[config.mk]
export PLATFORM = asap7
export DESIGN_NAME = flag_stack_register
export DESIGN_NICKNAME = d
export VERILOG_FILES = /design/src/rtl/flag_stack_register.sv
export SDC_FILE = /design/constraint.sdc
export NUM_CORES = 1
export LEC_CHECK = 0
export BUFFER_PORTS_ARGS = -buffer_cell BUFx2_ASAP7_75t_R
export CAP_MARGIN = 5
export CORE_UTILIZATION = 25
export CORNER = BC
export CTS_BUF_LIST = BUFx8_ASAP7_75t_R
export CTS_CLUSTER_SIZE = 24
export DETAILED_ROUTE_END_ITERATION = 8
export PLACE_DENSITY = 0.45
export SYNTH_ARGS = -nofsm -noshare
export SYNTH_HDL_FRONTEND = slang
export SYNTH_SLANG_ARGS = --single-unit
[constraint.sdc]
# times in ps, capacitances in fF
create_clock -name clk -period 380 [get_ports clk]
set_clock_uncertainty 20 [all_clocks]
set_input_delay 38 -clock clk [delete_from_list [all_inputs] [get_ports clk]]
set_output_delay 38 -clock clk [all_outputs]
set_load 2 [all_outputs]
[src/rtl/flag_stack_register.sv]
// Flag register with a LIFO save/restore stack, maskable writes and sticky overflow/underflow status.
// Optional FLAG_STACK_WRAP_EN: a push while full drops the oldest entry instead of being ignored.
module flag_stack_register #(
  parameter int                FLAG_W  = 6,
  parameter int                DEPTH   = 4,
  parameter logic [FLAG_W-1:0] RST_VAL = {FLAG_W{1'b0}}
) (
  input  logic                       clk,
  input  logic                       rst,
  input  logic [FLAG_W-1:0]          data_i,
  input  logic [FLAG_W-1:0]          wmask_i,
  input  logic                       write,
  input  logic                       push,
  input  logic                       pop,
  input  logic                       clr_err_i,
  output logic [FLAG_W-1:0]          data_o,
  output logic [$clog2(DEPTH+1)-1:0] depth_o,
  output logic                       empty_o,
  output logic                       full_o,
  output logic                       ovf_o,
  output logic                       udf_o
);

  localparam int DW = $clog2(DEPTH + 1);
  localparam int PW = (DEPTH > 1) ? $clog2(DEPTH) : 1;
  localparam logic [DW-1:0] DEPTH_MAX = DW'(DEPTH);
  localparam logic [DW-1:0] DEPTH_ONE = DW'(1);
  localparam logic [DW-1:0] DEPTH_ZERO = DW'(0);
  localparam logic [PW-1:0] PTR_MAX  = PW'(DEPTH - 1);
  localparam logic [PW-1:0] PTR_ONE  = PW'(1);
  localparam logic [PW-1:0] PTR_ZERO = PW'(0);

  logic [FLAG_W-1:0] stack_q [DEPTH];
  logic [FLAG_W-1:0] data_q, data_d;
  logic [DW-1:0]     depth_q, depth_d;
  logic [PW-1:0]     ptr_q, ptr_d;  // next free slot; top lives one below it
  logic              empty_q, full_q, ovf_q, ovf_d, udf_q, udf_d;

  logic [PW-1:0]     ptr_inc_s, ptr_dec_s, waddr_s;
  logic [FLAG_W-1:0] top_s, base_s;
  logic              we_s, do_push_s, do_pop_s, do_xchg_s, ovf_ev_s, udf_ev_s;

  assign ptr_inc_s = (ptr_q == PTR_MAX) ? PTR_ZERO : ptr_q + PTR_ONE;
  assign ptr_dec_s = (ptr_q == PTR_ZERO) ? PTR_MAX : ptr_q - PTR_ONE;
  assign top_s     = stack_q[ptr_dec_s];

  // A push+pop on an empty stack degenerates into a plain push.
  assign do_xchg_s = push & pop & ~empty_q;
  assign do_push_s = push & ~do_xchg_s;
  assign do_pop_s  = pop & ~push & ~empty_q;
  assign udf_ev_s  = pop & ~push & empty_q;
  assign ovf_ev_s  = push & ~pop & full_q;

  // Stack pointer/depth update and selection of the base flag value
  always_comb begin
    base_s  = data_q;
    depth_d = depth_q;
    ptr_d   = ptr_q;
    we_s    = 1'b0;
    waddr_s = ptr_q;
    if (do_xchg_s) begin
      base_s  = top_s;
      we_s    = 1'b1;
      waddr_s = ptr_dec_s;
    end else if (do_pop_s) begin
      base_s  = top_s;
      depth_d = depth_q - DEPTH_ONE;
      ptr_d   = ptr_dec_s;
    end else if (do_push_s) begin
      if (!full_q) begin
        we_s    = 1'b1;
        ptr_d   = ptr_inc_s;
        depth_d = depth_q + DEPTH_ONE;
      end else begin
`ifdef FLAG_STACK_WRAP_EN
        // Circular buffer: when full, the free slot pointer sits on the oldest entry.
        we_s  = 1'b1;
        ptr_d = ptr_inc_s;
`else
        we_s  = 1'b0;
        ptr_d = ptr_q;
`endif
      end
    end else begin
      base_s = data_q;
    end
  end

  // Masked write on top of the base value, and sticky error flags
  always_comb begin
    data_d = base_s;
    ovf_d  = ovf_q;
    udf_d  = udf_q;
    if (write) begin
      data_d = (base_s & ~wmask_i) | (data_i & wmask_i);
    end else begin
      data_d = base_s;
    end
    if (ovf_ev_s) begin
      ovf_d = 1'b1;
    end else if (clr_err_i) begin
      ovf_d = 1'b0;
    end else begin
      ovf_d = ovf_q;
    end
    if (udf_ev_s) begin
      udf_d = 1'b1;
    end else if (clr_err_i) begin
      udf_d = 1'b0;
    end else begin
      udf_d = udf_q;
    end
  end

  // Control and status registers
  always_ff @(posedge clk) begin
    if (rst) begin
      data_q  <= RST_VAL;
      depth_q <= DEPTH_ZERO;
      ptr_q   <= PTR_ZERO;
      empty_q <= 1'b1;
      full_q  <= 1'b0;
      ovf_q   <= 1'b0;
      udf_q   <= 1'b0;
    end else begin
      data_q  <= data_d;
      depth_q <= depth_d;
      ptr_q   <= ptr_d;
      empty_q <= (depth_d == DEPTH_ZERO);
      full_q  <= (depth_d == DEPTH_MAX);
      ovf_q   <= ovf_d;
      udf_q   <= udf_d;
    end
  end

  // Stack storage is deliberately left unreset
  always_ff @(posedge clk) begin
    if (we_s && !rst) begin
      stack_q[waddr_s] <= data_q;
    end
  end

  assign data_o  = data_q;
  assign depth_o = depth_q;
  assign empty_o = empty_q;
  assign full_o  = full_q;
  assign ovf_o   = ovf_q;
  assign udf_o   = udf_q;

endmodule
## Yosys cells after proc, flatten, opt, wreduce, memory -nomap -nowiden

Memory sizes are Yosys's and may differ from the RTL's.
Index checks and enable logic that the tools add are counted.

| operators by class | value |
|---|---|
| bitwise gates (word level) | 16 |
| add/subtract/negate cells | 4 |
| eq/ne operators | 3 |
| muxes and demuxes | 22 |
| reduce and logical (&&, ||, !) cells | 8 |

Operators by type and width:

| operator | count |
|---|---|
| $mux W6 | 3 |
| $and A6 B6 Y6 | 2 |
| $mux W2 | 6 |
| $mux W3 | 4 |
| $mux W1 | 9 |
| $and A1 B1 Y1 | 8 |
| $not A6 Y6 | 1 |
| $or A6 B6 Y6 | 1 |
| $reduce_bool A2 Y1 | 3 |
| $not A1 Y1 | 4 |
| $add A3 B1 Y3 const B | 1 |
| $eq A3 B3 Y1 const B | 1 |
| $logic_not A3 Y1 | 1 |
| $reduce_and A3 Y1 | 1 |
| $sub A3 B1 Y3 const B | 1 |
| $add A2 B1 Y2 const B | 1 |
| $eq A2 B2 Y1 const B | 1 |
| $logic_not A2 Y1 | 1 |
| $ne A2 B1 Y1 const B | 1 |
| $sub A2 B1 Y2 const B | 1 |
| $logic_and A1 B1 Y1 | 1 |
| $logic_not A1 Y1 | 1 |

| storage, ports and cells | value |
|---|---|
| memories | 1 |
| RAM bits | 24 |
| logic and storage cells | 61 |
| flip-flop bits (word level) | 15 |
| output and inout bits | 13 |
| input bits | 18 |

Memory list:

| memory | depth | width | rd ports | clocked after Yosys merged registers in | write ports | line | RTL |
|---|---|---|---|---|---|---|---|
| stack_q | 4 | 6 | 1 | 0 | 1 | 33 | `logic [FLAG_W-1:0] stack_q [DEPTH];` |

## Longest topological paths before layout

Gate-level depths: netlist (run 1).

| logic depth | value |
|---|---|
| depth after elaboration | 10 |
| depth in mapped cells | 7 |
| gate-level depth less buffers | 5 |

## Least setup slack after synthesis (run 1)

No wires, ideal clock.

| path | value |
|---|---|
| path kind | reg-to-reg |
| start | register empty_q (netlist: empty_o) |
| end | memory stack_q[2][5] |
| stages on the path, launching flop included | 7 |
| clock period less this slack | 197.1 ps |
| required time | 345.0 ps |
| data arrival time | 162.1 ps |
| library setup time | 15.0 ps |
| setup slack | 182.9 ps |
| buffers on the path | 1 |
| path through | DFFHQNx1 AND2x2 AND2x2 OA211x2 BUFx3 NAND2x1 OA21x2 |

| between the ends | value |
|---|---|
| longest elaborated chain between the ends | 10 |
| elaborated cells on any way between the ends | 12 |
| those cells by class | mux: 6; bitwise: 5; reduce/logical: 1 |

Ends and longest elaborated chain:

| element | line | RTL |
|---|---|---|
| start: declaration | 37 | `logic empty_q, full_q, ovf_q, ovf_d, udf_q, udf_d;` |
| start signal: assignment | 129 | `empty_q <= (depth_d == DEPTH_ZERO);` |
| $not A1 Y1 (*) | 48, 50 |  |
| $and A1 B1 Y1 | 48 | `assign do_xchg_s = push & pop & ~empty_q;` |
| $not A1 Y1 (no source line) | - |  |
| $and A1 B1 Y1 | 49 | `assign do_push_s = push & ~do_xchg_s;` |
| $mux W1 | 69 | `end else if (do_push_s) begin` |
| $mux W1 | 65 | `end else if (do_pop_s) begin` |
| $mux W1 | 61 | `if (do_xchg_s) begin` |
| $logic_and A1 B1 Y1 | 138 | `if (we_s && !rst) begin` |
| $mux W1 | 138 |  |
| $mux W1 (not written as such) | 139 | `stack_q[waddr_s] <= data_q;` |
| end: declaration | 33 |  |

Mark *: on every way between the ends. The rest lies on a longest branch, timed or not.

## Final worst setup path (run 1)

| path | value |
|---|---|
| start | register ptr_q[0] |
| end | memory stack_q[2][3] |

| between the ends | value |
|---|---|
| longest elaborated chain between the ends | 3 |
| elaborated cells on any way between the ends | 4 |
| those cells by class | add/sub: 1; mux: 2; reduce/logical: 1 |

Ends and longest elaborated chain:

| element | line | RTL |
|---|---|---|
| start: declaration | 36 | `logic [PW-1:0] ptr_q, ptr_d;` |
| start signal: assignment | 128 | `ptr_q <= ptr_d;` |
| $sub A2 B1 Y2 or $logic_not A2 Y1 (tied branches) | 44 | `assign ptr_dec_s = (ptr_q == PTR_ZERO) ? PTR_MAX : ptr_q - PTR_ONE;` |
| $mux W2 | 44 |  |
| $mux W2 (*) | 61 |  |

Marked as above.

==> flow_metrics.py, run 1 <==
metrics = {
    "yosys": {
        "synth-simple-area-share_pct": 24.3,
        "synth_comb_area_leader": "simple AND/OR/NAND/NOR gates",
        "synthArstFlopShare_pct": 0,
        "seq_area_frac_synth_pct": 39.2,
        "synthesis.nets": 254,
        "yosys.area.top_type": "DFFHQNx1",
        "synth_compound_area_share_pct": 22.0,
        "syn_area_um2": 29.0,
        "ys.flop_type": "DFFHQNx1",
        "synthAdderAreaFrac_pct": 0,
        "yosysMostFrequentCell": "INVx1",
        "synth_top_cell_area_share_pct": 39.2,
        "avgSynthCellArea_um2": 0.123,
        "synth.area.top_cells": "DFFHQNx1 39%, OA21x2 9.1%, NAND2x1 8.4%",
        "synthXorXnorAreaFrac_pct": 4.52,
        "synth_seq_cells": 39,
        "yosys_warnings": 1,
        "ys_types": 24,
        "netlist_instances": 236,
        "synth_common_cells": "42 x INVx1, 39 x DFFHQNx1, 28 x NAND2x1",
    },
    "routing": {
        "drtIter0Drc": 24,
        "avgRoutedWirePerCell_um": 1.77,
        "route.detailed.drc": 0,
        "wl_m3_um": 275,
        "antenna_left": 0,
        "routed.top_layer": "M5",
        "wl_um": 602,
        "drtPass1Iterations": 2,
        "m4WireLength_um": 31,
        "vias": 1943,
        "wl_m2_um": 279,
        "vias_per_cell": 5.70,
    },
    "hold_path": {
        "min_to": "data_o[4]",
        "hp-class": "primary input to register",
        "hp-start": "data_i[4]",
        "hold_depth": 4,
    },
    "setup_path": {
        "crit_path_start_kind": "register",
        "ff2ff_path_depth": 5,
        "r2r-end": "stack_q[2][3]",
        "crit_path_end_kind": "register",
        "path_class": "register to register",
        "r2r_slack_ps": 143,
        "r2r_start": "ptr_q[0]",
        "crit_required_ps": 389,
        "crit_fanout": 16,
        "arrival_ps": 246,
    },
    "finish": {
        "area_growth_pct": 16.1,
        "layout-drive-gt1-share_pct": 37.6,
        "diodes": 0,
        "final_util_pct": 29.8,
        "layout.nets": 280,
        "instances_no_fill": 341,
        "fin_area_um2": 33.7,
    },
    "sta": {
        "finalCriticalPeriod_ps": 237,
        "relSlewSlack_pct": 69.2,
        "setup_viol": 0,
        "tns_ps": 0,
        "worst_slack_ps": 143,
        "slew_viol_final": 0,
        "hold_viol": 0,
        "hold_slack_ps": 2.19,
        "rsz0062_at_grt": "false",
        "fmax_mhz": 4220,
        "fin_crit_sh_pct": 62.4,
        "tightestPinTransition_ps": 98.5,
    },
    "clocking": {
        "numCtsBuffers": 5,
        "holdBufCountCts": 0,
        "cts-resized-gates": 0,
        "path_clk_slew_ps": 12,
        "htree_levels": 2,
        "clockBufferDepth": 2,
        "cts_tree": "built",
        "clk_latency_ps": 36,
        "cts_sinks": 39,
        "postCtsSetupBuffers": 0,
        "root_buffer": "BUFx8",
    },
    "place": {
        "dp_cells": 333,
        "dpl.hpwl_um": 435,
        "place_congestion": 0.544,
        "placed_area_um2": 32.4,
        "io_buffers": 30,
        "pre_cts_ws_ps": 138,
    },
    "power_and_ir_drop": {
        "p_leak_nw": 20.8,
        "total_power_mw": 0.627,
        "p_per_area_mw_per_mm2": 18600,
        "vdd_ir_drop_max_v": 0.00369,
    },
    "floorplanning": {
        "die_w_um": 12.8,
        "core_um2": 113,
        "dieArea_um2": 163,
        "fp.dieH_um": 12.8,
        "boundaryPins": 31,
        "rows": 39,
        "initial_core_util_pct": 25.6,
    },
    "global_routing": {
        "grt.total_usage_pct": 4.67,
        "grt_pass1_wl_um": 958,
        "grt_pass1_vias": 1918,
        "grt_overflow": 0,
        "grt_max_degree": 17,
    },
    "job": {
        "max_cap_viol_count": 0,
    },
    "run_status": {
        "status": "finished, final reports clean",
    },
}
[cells in the final DEF, fill, tap and decap left out]
cell type,count
INVx1,43
DFFHQNx1,39
BUFx2,30
NAND2x1,28
OA21x2,26
AND2x2,18
AND3x1,12
OR3x1,8
BUFx8,7
OA211x2,6
AND4x1,6
XNOR2x2,6
OA22x2,5
NOR2x1,5
AO21x1,5
AOI21x1,5
AO32x1,3
AO221x1,3
OAI21x1,3
XNOR2x1,2
AND4x2,1
AOI22x1,1
AND5x1,1
[per-layer routing]
metal,track usage [%],vias to the layer above
M7,0,-
M6,0,0
M5,1.18,0
M4,1.85,19
M3,8.73,70
M2,11.1,1033
M1,-,821
[critical path: stages (launching register included)]
cell and delay, ps:
DFFHQNx1 77, INVx1 32, AND2x2 27, OA211x2 39, NAND2x1 14, OA21x2 17
[where the power goes]
group	total, mW	internal, mW	switching [mW]
registers	0.305	0.258	0.0467
logic	0.184	0.110	0.0745
clock network	0.138	0.0837	0.0547
total	0.627	0.451	0.176
[flip-flops by register name (all words and copies together) (netlist names)]
name and flops:
full_o 1, ovf_o 1, data_o 6, depth_o 3, stack_q 24, ptr_q 2, empty_o 1, udf_o 1
[worst max-delay path by stage]
stage,cells past startpoint,from,to
2_1_floorplan,6,empty_o,stack_q[2][5]
3_3_place_gp,5,ptr_q[0],stack_q[2][3]
3_5_place_dp,5,ptr_q[0],stack_q[2][3]
4_1_cts,5,ptr_q[0],stack_q[2][3]
5_1_grt,5,ptr_q[0],stack_q[2][3]
6_report,5,ptr_q[0],stack_q[2][3]
[area by class of cell]
class | count | area, µm²
Sequential cell | 39 | 11.4
Clock buffer | 7 | 1.22
Clock inverter | 1 | 0.0437
Multi-Input combinational cell | 144 | 14.8
Tap cell | 78 | 2.27
Inverter | 42 | 1.84
Fill cell | 579 | 79.5
Timing Repair Buffer | 30 | 2.19
[kinds of logic after synthesis]
group                     Yosys count
xor gates and xnor gates            8
AOI/OAI and AO/OA                  57
DFF                                39
buffers and inverters              53
and+or+nand+nor                    79
Note: power is estimated with default switching activity, not from simulation.
==> run 2: changes to the inputs <==
Settings changed: PLACE_DENSITY 0.45 to 0.47.
Clock period 380 ps to 200 ps, I/O delays scaled along.
==> flow_metrics.py, run 2 (same netlist as run 1, synthesis figures left out) <==
metrics = {
    "run_status": {
        "status": "finished, final reports clean",
    },
    "finish": {
        "layout.cells.most_common_list": "56 x BUFx2, 44 x INVx1, 38 x DFFHQNx1",
        "largest-register": "stack_q",
        "largest_reg_flops": 24,
        "multi_input_area_um2": 15.0,
        "fill_cells": 554,
        "layout-drive-gt1-share_pct": 46.4,
        "layout_commonest_cell": "BUFx2",
        "diodes": 0,
        "area_growth_pct": 27.0,
        "ff_latch_area_um2": 11.4,
        "layout.nets": 321,
    },
    "routing": {
        "wl_um": 686,
        "vias_per_cell": 5.89,
        "drtIter0Drc": 39,
        "wl_m2_um": 310,
        "vias": 2251,
        "antenna_left": 0,
        "route.detailed.drc": 0,
        "drtPass1Iterations": 3,
        "avgRoutedWirePerCell_um": 1.80,
        "wl_m3_um": 321,
        "m4WireLength_um": 41,
    },
    "clocking": {
        "path_clk_slew_ps": 13,
        "postCtsSetupBuffers": 0,
        "cts_sinks": 39,
        "clk_latency_ps": 37,
        "htree_levels": 2,
        "numCtsBuffers": 5,
        "root_buffer": "BUFx8",
        "clockBufferDepth": 2,
        "cts_tree": "built",
    },
    "setup_path": {
        "crit_chain": "AND4x2, XNOR2x1, OA211x2, NAND2x1, OA21x2",
        "path_class": "register to register",
        "crit_path_start_kind": "register",
        "crit_fanout": 6,
        "cp_slowest_cell": "DFFHQNx2",
        "crit_required_ps": 209,
        "max_stage_delay_ps": 50,
        "cp_top_family": "compound AO/OA/AOI/OAI gates",
        "cp_num_buf_inv": 0,
        "crit_path_end_kind": "register",
        "arrival_ps": 205,
    },
    "sta": {
        "slew_viol_final": 0,
        "tns_ps": 0,
        "setup_viol": 0,
        "rsz0062_at_grt": "false",
        "hold_slack_ps": 0.614,
        "hold_viol": 0,
        "tightestPinTransition_ps": 53.6,
        "relSlewSlack_pct": 83.2,
        "fmax_mhz": 5120,
        "fin_crit_sh_pct": 97.7,
        "finalCriticalPeriod_ps": 195,
    },
    "floorplanning": {
        "initial_core_util_pct": 25.6,
        "core_um2": 113,
        "rows": 39,
        "dieArea_um2": 163,
        "boundaryPins": 31,
        "die_w_um": 12.8,
        "fp.dieH_um": 12.8,
    },
    "place": {
        "io_buffers": 30,
        "dpl.hpwl_um": 457,
        "place_congestion": 0.528,
    },
    "global_routing": {
        "grt_pass1_wl_um": 1010,
        "grt_pass1_vias": 2091,
        "grt.total_usage_pct": 4.90,
        "grt_overflow": 0,
        "grt_max_degree": 13,
    },
    "hold_path": {
        "hp-class": "primary input to register",
    },
    "job": {
        "max_cap_viol_count": 0,
    },
    "power_and_ir_drop": {
        "p_leak_nw": 23.6,
        "p_per_area_mw_per_mm2": 32400,
        "vdd_ir_drop_max_v": 0.00659,
    },
}
==> run 2: final timing paths <==
check                start            end  slack, ps  depth (start not counted)
min             wmask_i[5]      data_o[5]        0.6                          4
max reg2reg        empty_o  stack_q[1][2]          5                          5
min reg2reg  stack_q[0][2]  stack_q[0][2]         16                          1
max                empty_o  stack_q[1][2]          5                          5
==> run 2: timing repair <==
action,4_1_cts,5_1_grt
gates resized for setup,0,2
hold buffers,26,0
endpoints found under the setup margin,0,3
endpoints found under the hold margin,8,0
==> run 2: report_power, final <==
group | total (mW) | internal, mW | switching [mW]
clock | 0.223 | 0.117 | 0.106
combinational | 0.404 | 0.236 | 0.168
sequential | 0.568 | 0.490 | 0.0775
total | 1.19 | 0.844 | 0.351
==> run 2: routing by layer <==
layer | track usage (%) | part of all wire [%]
M2 | 11.5 | 45
M3 | 9.60 | 47
M4 | 1.55 | 6.0
M5 | 1.18 | 1.9
M6 | 0 | 0
M7 | 0 | 0
==> run 2: worst register-to-register path, stage by stage (launching register included) <==
cell      delay [ps]
DFFHQNx2          50
AND4x2            33
XNOR2x1           12
OA211x2           41
NAND2x1           14
OA21x2            17
==> run 2: cell type report <==
cell class | count | area share [%]
Sequential cell | 39 | 30.9
Tap cell | 78 | 6.17
Clock buffer | 5 | 2.37
Multi-Input combinational cell | 146 | 40.8
Timing Repair Buffer | 69 | 14.3
Inverter | 42 | 4.99
Clock inverter | 3 | 0.396
==> run 2: through the flow <==
stage | total power [mW] | cells | setup WS, ps | area [µm²] | utilization, %
finish | 1.19 | 382 | 4.53 | 36.8 | 32.6
global route | 1.23 | 382 | 1.30 | 36.8 | 32.6
CTS | 1.19 | 380 | 5.60 | 36.5 | 32.3
detailed placement | 0.961 | 346 | 1.62 | 33.6 | 29.7
global placement | 0.962 | 346 | 2.52 | 33.6 | 29.7
floorplan | 0.893 | 236 | 2.90 | 29.0 | -
==> run 3: changes to the inputs <==
Settings changed: PLACE_DENSITY 0.47 to 0.45.
Clock period 200 ps to 240 ps, I/O delays scaled along.
==> flow_metrics.py, run 3 (same netlist as run 1, synthesis figures left out) <==
metrics = {
    "run_status": {
        "status": "finished, final reports clean",
    },
    "setup_path": {
        "cp_num_buf_inv": 0,
        "arrival_ps": 208,
        "cp_top_family": "simple AND/OR/NAND/NOR gates",
        "crit_required_ps": 249,
        "r2r_start": "empty_o",
        "crit_chain": "AND2x2, AND2x2, OA211x2, NAND2x1, OA21x2",
        "crit_path_end_kind": "register",
        "path_class": "register to register",
        "cp_slowest_cell": "DFFHQNx1",
        "max_stage_delay_ps": 47,
        "cpMostUsedCell": "AND2x2",
        "crit_fanout": 12,
        "crit_path_start_kind": "register",
        "startpoint": "empty_o",
    },
    "sta": {
        "setup_viol": 0,
        "finalCriticalPeriod_ps": 199,
        "relSlewSlack_pct": 83.7,
        "hold_viol": 0,
        "rsz0062_at_grt": "false",
        "fmax_mhz": 5020,
        "tightestPinTransition_ps": 52.3,
        "slew_viol_final": 0,
        "fin_crit_sh_pct": 82.9,
        "hold_slack_ps": 0.587,
        "tns_ps": 0,
    },
    "finish": {
        "diodes": 0,
        "largest_reg_flops": 24,
        "layout_commonest_cell": "BUFx2",
        "fill_cells": 568,
        "largest-register": "stack_q",
        "area_growth_pct": 21.8,
        "layout-drive-gt1-share_pct": 43.0,
        "final_util_pct": 31.2,
        "layout.nets": 304,
        "layout.cells.most_common_list": "50 x BUFx2, 42 x INVx1, 39 x DFFHQNx1",
    },
    "job": {
        "max_cap_viol_count": 0,
    },
    "floorplanning": {
        "fp.dieH_um": 12.8,
        "die_w_um": 12.8,
        "dieArea_um2": 163,
        "initial_core_util_pct": 25.6,
        "rows": 39,
        "core_um2": 113,
        "boundaryPins": 31,
    },
    "clocking": {
        "path_clk_slew_ps": 13,
        "cts-resized-gates": 0,
        "cts_sinks": 39,
        "holdBufCountCts": 20,
        "cts_tree": "built",
        "root_buffer": "BUFx8",
        "clockBufferDepth": 2,
        "htree_levels": 2,
        "numCtsBuffers": 5,
        "clk_latency_ps": 37,
        "postCtsSetupBuffers": 0,
    },
    "power_and_ir_drop": {
        "vdd_ir_drop_max_v": 0.00630,
        "p_per_area_mw_per_mm2": 27900,
        "p_leak_nw": 22.1,
    },
    "hold_path": {
        "hp-start": "pop",
        "hp-class": "primary input to register",
    },
    "place": {
        "io_buffers": 30,
        "dpl.hpwl_um": 442,
        "place_congestion": 0.525,
    },
    "routing": {
        "route.detailed.drc": 0,
        "vias": 2059,
        "vias_per_cell": 5.66,
        "wl_um": 614,
        "drtPass1Iterations": 3,
        "antenna_left": 0,
        "drtIter0Drc": 61,
        "avgRoutedWirePerCell_um": 1.69,
    },
    "global_routing": {
        "grt_pass1_wl_um": 959,
        "grt.total_usage_pct": 4.72,
        "grt_max_degree": 13,
        "grt_overflow": 0,
        "grt_pass1_vias": 1959,
    },
}
==> run 3: worst register-to-register path, stage delays in order (launching register included) <==
cell and delay, ps:
DFFHQNx1 47, AND2x2 32, AND2x2 22, OA211x2 39
NAND2x1 14, OA21x2 17
==> run 3: metrics by stage <==
step	setup slack [ps]	power (mW)	instance area [µm²]	cells
after floorplan	42.9	0.745	29.0	236
after global placement	39.2	0.788	32.8	337
after detailed placement	37.6	0.787	32.8	337
after CTS	41.1	0.992	35.3	364
after global routing	35.7	1.02	35.3	364
final	40.9	0.986	35.3	364
==> run 3: final cells by class <==
type	instances	area [µm²]	share of cell area, %
multi-input cells	144	14.8	41.7
flip-flops and latches	39	11.4	32.2
repair buffers	54	3.99	11.3
well taps	78	2.27	6.44
inverters	42	1.84	5.20
clock buffers	6	1.05	2.97
clock inverters	1	0.0583	0.165
==> run 3: worst paths after layout <==
| kind | slack, ps | cells past startpoint | to |
|---|---|---|---|
| min reg2reg | 16 | 1 | stack_q[0][4] |
| max | 41 | 5 | stack_q[2][5] |
| max reg2reg | 41 | 5 | stack_q[2][5] |
| min | 0.6 | 3 | udf_o |
==> run 3: per-layer routing <==
layer	wire length [µm]	vias up	GRT usage [%]
M7	0	-	0
M6	0	0	0
M5	17	0	1.43
M4	38	21	1.75
M3	268	85	8.51
M2	289	1086	11.5
M1	-	867	-
==> run 3: power breakdown <==
part / leakage, nW / switching (mW) / internal [mW]
clock network: 0.946 / 0.0839 / 0.114
logic: 15.1 / 0.132 / 0.184
registers: 6.08 / 0.0638 / 0.408
total: 22.1 / 0.279 / 0.706
